===== src/rtl/pmu_regfile_arbiter_pkg.sv =====
// Shared types and helpers for the PMU register-bank arbiter.
package pmu_pkg;

  typedef enum logic {ARB, LOCKED} pmu_arb_state_e;

  // Per-requester control fields unpacked from the flattened request ports.
  typedef struct packed {
    logic req;
    logic we;
    logic lock;
  } pmu_req_ctl_t;

  function automatic int pmu_idx_w(input int n);
    return (n > 1) ? $clog2(n) : 1;
  endfunction

endpackage


===== src/rtl/pmu_regfile_arbiter_rr_pick.sv =====
// Combinational round-robin picker: searches from ptr+1 (wrapping) for the first
// eligible request, optionally restricted to a single owner.
module pmu_rr_pick
  import pmu_pkg::*;
#(
  parameter int N_REQ = 3,
  localparam int IDX_W = pmu_idx_w(N_REQ)
) (
  input  logic [N_REQ-1:0] req_i,
  input  logic [IDX_W-1:0] ptr_i,
  input  logic             owner_en_i,
  input  logic [N_REQ-1:0] owner_mask_i,
  output logic [N_REQ-1:0] gnt_o,
  output logic [IDX_W-1:0] idx_o,
  output logic             vld_o
);

  logic [N_REQ-1:0] eligible;

  always_comb begin
    eligible = owner_en_i ? (req_i & owner_mask_i) : req_i;
    gnt_o    = '0;
    idx_o    = '0;
    vld_o    = 1'b0;
    for (int i = 1; i <= N_REQ; i++) begin
      int c;
      c = (int'(ptr_i) + i) % N_REQ;
      if (!vld_o && eligible[c]) begin
        vld_o    = 1'b1;
        gnt_o[c] = 1'b1;
        idx_o    = IDX_W'(c);
      end
    end
  end

endmodule


===== src/rtl/pmu_regfile_arbiter.sv =====
// Round-robin arbiter sharing the single-port PMU register bank between requesters,
// with a bounded exclusive lock and registered read/error responses.
module pmu_regfile_arbiter
  import pmu_pkg::*;
#(
  parameter int N_REQ     = 3,
  parameter int N_REGS    = 20,
  parameter int REG_WIDTH = 32,
  parameter int LOCK_MAX  = 8,
  localparam int ADDR_W   = $clog2(N_REGS)
) (
  input  logic                       clk_i,
  input  logic                       rst_i,
  input  logic [N_REQ-1:0]           req_i,
  input  logic [N_REQ-1:0]           we_i,
  input  logic [N_REQ-1:0]           lock_i,
  input  logic [N_REQ*ADDR_W-1:0]    addr_i,
  input  logic [N_REQ*REG_WIDTH-1:0] wdata_i,
  output logic [N_REQ-1:0]           gnt_o,
  output logic [N_REQ-1:0]           rvalid_o,
  output logic [N_REQ-1:0]           err_o,
  output logic [REG_WIDTH-1:0]       rdata_o,
  output logic                       rf_we_o,
  output logic [ADDR_W-1:0]          rf_addr_o,
  output logic [REG_WIDTH-1:0]       rf_wdata_o,
  input  logic [REG_WIDTH-1:0]       rf_rdata_i
);

  localparam int IDX_W = pmu_idx_w(N_REQ);
  localparam int CNT_W = pmu_idx_w(LOCK_MAX);
  localparam logic [CNT_W-1:0] CNT_LAST = CNT_W'(LOCK_MAX - 1);

  pmu_arb_state_e       state_q, state_d;
  logic [IDX_W-1:0]     ptr_q, ptr_d;
  logic [IDX_W-1:0]     owner_q, owner_d;
  logic [CNT_W-1:0]     cnt_q, cnt_d;
  logic [N_REQ-1:0]     rvalid_q, rvalid_d;
  logic [N_REQ-1:0]     err_q, err_d;
  logic [REG_WIDTH-1:0] rdata_q, rdata_d;

  pmu_req_ctl_t         ctl [N_REQ];
  logic [N_REQ-1:0]     req_vec;
  logic [N_REQ-1:0]     owner_mask;
  logic [N_REQ-1:0]     pick_gnt;
  logic [IDX_W-1:0]     pick_idx;
  logic                 pick_vld;
  logic [N_REQ-1:0]     gnt;
  logic                 gnt_any;
  logic                 win_we;
  logic                 win_lock;
  logic                 win_oor;
  logic [ADDR_W-1:0]    win_addr;
  logic [REG_WIDTH-1:0] win_wdata;
  logic                 owner_lock;

  always_comb begin
    owner_mask          = '0;
    owner_mask[owner_q] = 1'b1;
    for (int k = 0; k < N_REQ; k++) begin
      ctl[k]     = '{req: req_i[k], we: we_i[k], lock: lock_i[k]};
      req_vec[k] = ctl[k].req;
    end
  end

  pmu_rr_pick #(
    .N_REQ (N_REQ)
  ) u_pick (
    .req_i        (req_vec),
    .ptr_i        (ptr_q),
    .owner_en_i   (state_q == LOCKED),
    .owner_mask_i (owner_mask),
    .gnt_o        (pick_gnt),
    .idx_o        (pick_idx),
    .vld_o        (pick_vld)
  );

  // Grants are suppressed during reset so the bank port stays idle.
  assign gnt     = rst_i ? '0 : pick_gnt;
  assign gnt_any = |gnt;

  always_comb begin
    win_we     = 1'b0;
    win_lock   = 1'b0;
    win_addr   = '0;
    win_wdata  = '0;
    owner_lock = 1'b0;
    for (int k = 0; k < N_REQ; k++) begin
      if (gnt[k]) begin
        win_we    = ctl[k].we;
        win_lock  = ctl[k].lock;
        win_addr  = addr_i[k*ADDR_W +: ADDR_W];
        win_wdata = wdata_i[k*REG_WIDTH +: REG_WIDTH];
      end
      if (owner_mask[k]) owner_lock = ctl[k].lock;
    end
    win_oor = (32'(win_addr) >= N_REGS);
  end

  assign rf_we_o    = gnt_any && win_we && !win_oor;
  assign rf_addr_o  = win_addr;
  assign rf_wdata_o = win_wdata;

  always_comb begin
    rvalid_d = gnt & {N_REQ{~win_we}};
    err_d    = gnt & {N_REQ{win_oor}};
    rdata_d  = (gnt_any && !win_we && !win_oor) ? rf_rdata_i : '0;
  end

  always_comb begin
    state_d = state_q;
    ptr_d   = ptr_q;
    owner_d = owner_q;
    cnt_d   = cnt_q;
    if (pick_vld) ptr_d = pick_idx;
    case (state_q)
      ARB: begin
        if (pick_vld && win_lock) begin
          state_d = LOCKED;
          owner_d = pick_idx;
          cnt_d   = CNT_W'(1);
        end
      end
      LOCKED: begin
        cnt_d = cnt_q + 1'b1;
        // Release on owner drop or when the exclusive window is used up;
        // the owner becomes lowest priority for the next arbitration.
        if (!owner_lock || (cnt_q == CNT_LAST)) begin
          state_d = ARB;
          cnt_d   = '0;
          ptr_d   = owner_q;
        end
      end
      default: state_d = ARB;
    endcase
  end

  always_ff @(posedge clk_i) begin
    if (rst_i) begin
      state_q  <= ARB;
      ptr_q    <= IDX_W'(N_REQ - 1);
      owner_q  <= '0;
      cnt_q    <= '0;
      rvalid_q <= '0;
      err_q    <= '0;
      rdata_q  <= '0;
    end else begin
      state_q  <= state_d;
      ptr_q    <= ptr_d;
      owner_q  <= owner_d;
      cnt_q    <= cnt_d;
      rvalid_q <= rvalid_d;
      err_q    <= err_d;
      rdata_q  <= rdata_d;
    end
  end

  assign gnt_o    = gnt;
  assign rvalid_o = rvalid_q;
  assign err_o    = err_q;
  assign rdata_o  = rdata_q;

endmodule


===== config.mk =====
export PLATFORM = ihp-sg13g2
export DESIGN_NAME = pmu_regfile_arbiter
export DESIGN_NICKNAME = d
export VERILOG_FILES = /design/src/rtl/pmu_regfile_arbiter_pkg.sv /design/src/rtl/pmu_regfile_arbiter_rr_pick.sv /design/src/rtl/pmu_regfile_arbiter.sv
export SDC_FILE = /design/constraint.sdc
export NUM_CORES = 1
export LEC_CHECK = 0
export BUFFER_PORTS_ARGS = -buffer_cell sg13g2_buf_1
export CAP_MARGIN = 0
export CORE_MARGIN = 18
export CORE_UTILIZATION = 43
export CTS_CLUSTER_DIAMETER = 150
export DETAILED_ROUTE_END_ITERATION = 10
export PLACE_DENSITY = 0.82
export SYNTH_ARGS = -nofsm -noshare
export SYNTH_HDL_FRONTEND = slang
export SYNTH_SLANG_ARGS = --single-unit

===== constraint.sdc =====
create_clock -name clk_i -period 1.6 [get_ports clk_i]
set_clock_uncertainty 0.05 [all_clocks]
set_input_delay 0.16 -clock clk_i [delete_from_list [all_inputs] [get_ports clk_i]]
set_output_delay 0.16 -clock clk_i [all_outputs]
set_load 0.1 [all_outputs]

==> impl_metrics.yaml <==
outcome:
  outcome: "finished with violations"
  violations: "setup timing"
grt:
  grt_pass1_vias: 3709
  track_usage_pct: 12.4
  grt_max_degree: 9
  overflow: 0
  antenna_found_initial: 0
  grt_first_pass_wirelength_mm: 28.6
pwr:
  total_leakage_power_nw: 238
  powerDensity_mw_per_mm2: 478
  power.total_mw: 4.49
  max-vdd-ir-drop_v: 0.00553
critical_path:
  crit_type: "register to register"
  worstPathArrival_ps: 1930
  crit_family: "buffers and inverters"
  cp_max_fo: 5
  cpMaxStageDelayCell: "a221oi_1"
  cp_data_required_time_ps: 1650
  path_buf_inv: 6
  cp_cell_sequence: "or2_1 > a221oi_1 > nor4_2 > buf_2 > a221oi_1 > buf_4 > buf_16 > buf_8 > buf_16 > buf_8 > nand3b_1 > nor2_2"
  critPathMaxStageDelay_ps: 260
  start_kind: "register"
  rrSetupSlack_ps: -280
  end_kind: "register"
timing:
  rsz0062_at_grt: "yes"
  timing.hold.ws_ps: 25.7
  finalHoldViolCount: 0
  relSlewSlack_pct: 82.4
  drv_fanout: 0
  maxSlewViolCount: 0
  max_freq_mhz: 533
  setup_violations: 73
  worst_slew_pin_slew_ps: 442
  post-route-period-util_pct: 117
  finalCriticalPeriod_ps: 1880
  setup_slack_ps: -276
floorplan:
  die_area_mm2: 0.0209
  tapCellCount: 0
  io-pin-count: 233
  initial_utilization_pct: 44.3
  core_area_mm2: 0.0114
  chipHeight_um: 145
  std_cell_rows: 28
  die_x_um: 145
clock_tree:
  cts_buffers: 9
  clockRootBuffer: "buf_4"
  clk_pin_slew_worst_paths_ps: 50
  cts_tree: "built"
  clk_path_buf_depth: 2
  htree_levels: 3
  clk_latency_ps: 230
  cts_sinks: 46
place:
  dpl.hpwl_mm: 16.5
  dp_cells: 657
  dpl_cell_area_mm2: 0.00812
  place.port_buffers: 232
  place_congestion: 0.581
finish:
  diodes: 0
  drive_above_1_share_pct: 19.5
  area_growth_syn_to_layout_pct: 85.2
  utilization_pct: 82.1
  multiInputGateArea_mm2: 0.00236
  fin_area_mm2: 0.00939
  final_common_cell: "buf_1"
  fillers: 399
  layout_common_cells: "buf_1 (236), buf_8 (60), tiehi (46)"
  seqCellArea_mm2: 0.00226
  instances_no_fill: 709
  fin_nets: 858
synth:
  ys_ff_latch: 46
  seq_area_frac_synth_pct: 44.5
  syn-cell-area_mm2: 0.00507
  synth_top_area_cell: "dfrbpq_1"
  synth_area_leaders: "dfrbpq_1 (44%), a22oi_1 (8.6%), nand3b_1 (8.0%)"
  synth_top_area_share_pct: 44.5
  ys_warn_count: 1
  syn-mean-instance-area_um2: 14.7
  syn-instance-count: 345
  yosysUniqueCellTypes: 27
detailed_routing:
  wl_metal4_mm: 2.44
  metal2_length_mm: 11.5
  drt_iter0_markers: 268
  first_pass_iters: 5
  drc: 0
  post_drt_wl_per_cell_um: 30.3
  detail-route-antenna-nets: 0
  via_per_inst: 5.89
  vias: 4173
  wl_mm: 21.5
  wl_metal3_mm: 7.58
job:
  cap_violations: 0
hold_path:
  hold_path_class: "primary input to register"
logic make-up (layout without fill, tap and decap cells):
family	Yosys count	in the layout	synth area share [%]
AND/OR/NAND/NOR	128	128	24.4
buffers and inverters	70	389	10.2
other	1	46	0.143
flip-flops	46	46	44.5
AO/OA/AOI/OAI	97	97	19.7
multiplexers	3	3	1.07
registers in the layout, indices dropped and copies added, names as in the netlist:
signal	count
owner_q	2
cnt_q	3
ptr_q	2
rdata_o	32
state_q	1
rvalid_o	3
err_o	3
worst paths after layout:
kind	start	to	cells past startpoint
setup / recovery	ptr_q[0]	rdata_o[29]	12
setup reg to reg	ptr_q[0]	rdata_o[29]	12
hold / removal	rf_rdata_i[18]	rdata_o[18]	3
hold reg to reg	cnt_q[1]	cnt_q[1]	2
worst register-to-register path, delay by kind of cell (launching register included):
kind            cells  stage delay, ps
compound gates      2             460
buf+inv             6             550
flops               1             210
simple gates        4             480
power by group:
part | total, mW | switching [mW] | internal, mW
clock | 0.501 | 0.256 | 0.245
sequential | 1.76 | 0.0358 | 1.73
combinational | 2.23 | 1.39 | 0.838
timing repair:
item / 4_1_cts / 5_1_grt
hold buffers: 0 / 0
gates cloned: 0 / 0
pin swaps: 37 / 33
gates resized for setup: 48 / 62
endpoints found under the setup margin: 46 / 81
setup buffers: 18 / 25
through the flow:
stage | setup WS, ps | setup TNS (ps)
floorplan | -242 | -7720
global placement | 26.6 | 0
detailed placement | -46.0 | -303
CTS | -159 | -5690
global route | -401 | -20710
finish | -276 | -12160
cell type report:
type | instances | share of cell area (%)
flip-flops and latches | 46 | 24.1
inverters | 42 | 2.53
clock inverters | 2 | 0.116
repair buffers | 331 | 42.8
multi-input cells | 228 | 25.1
tie cells | 46 | 3.56
clock buffers | 14 | 1.78
Yosys cell counts (all sizes together):
| master | instances |
|---|---|
| nor3 | 6 |
| and3 | 4 |
| dfrbpq | 46 |
| o21ai | 38 |
| and2 | 8 |
| a21oi | 10 |
| tiehi | 1 |
| or2 | 2 |
| or3 | 2 |
| mux2 | 3 |
| a221oi | 9 |
| nand4 | 2 |
| and4 | 1 |
| nand3b | 32 |
| nand3 | 6 |
| a22oi | 40 |
| nand2b | 6 |
| nand2 | 11 |
| buf | 28 |
| nor4 | 1 |
| nor2b | 9 |
| nor2 | 38 |
| inv | 42 |
per-layer routing:
| metal | vias up | track usage, % | part of all wire, % |
|---|---|---|---|
| Metal1 | 1915 | - | - |
| Metal2 | 1904 | 35.3 | 53 |
| Metal3 | 350 | 16.4 | 35 |
| Metal4 | 4 | 0.285 | 11 |
| Metal5 | - | 0 | 0.088 |
(Power assumes the default switching activity.)
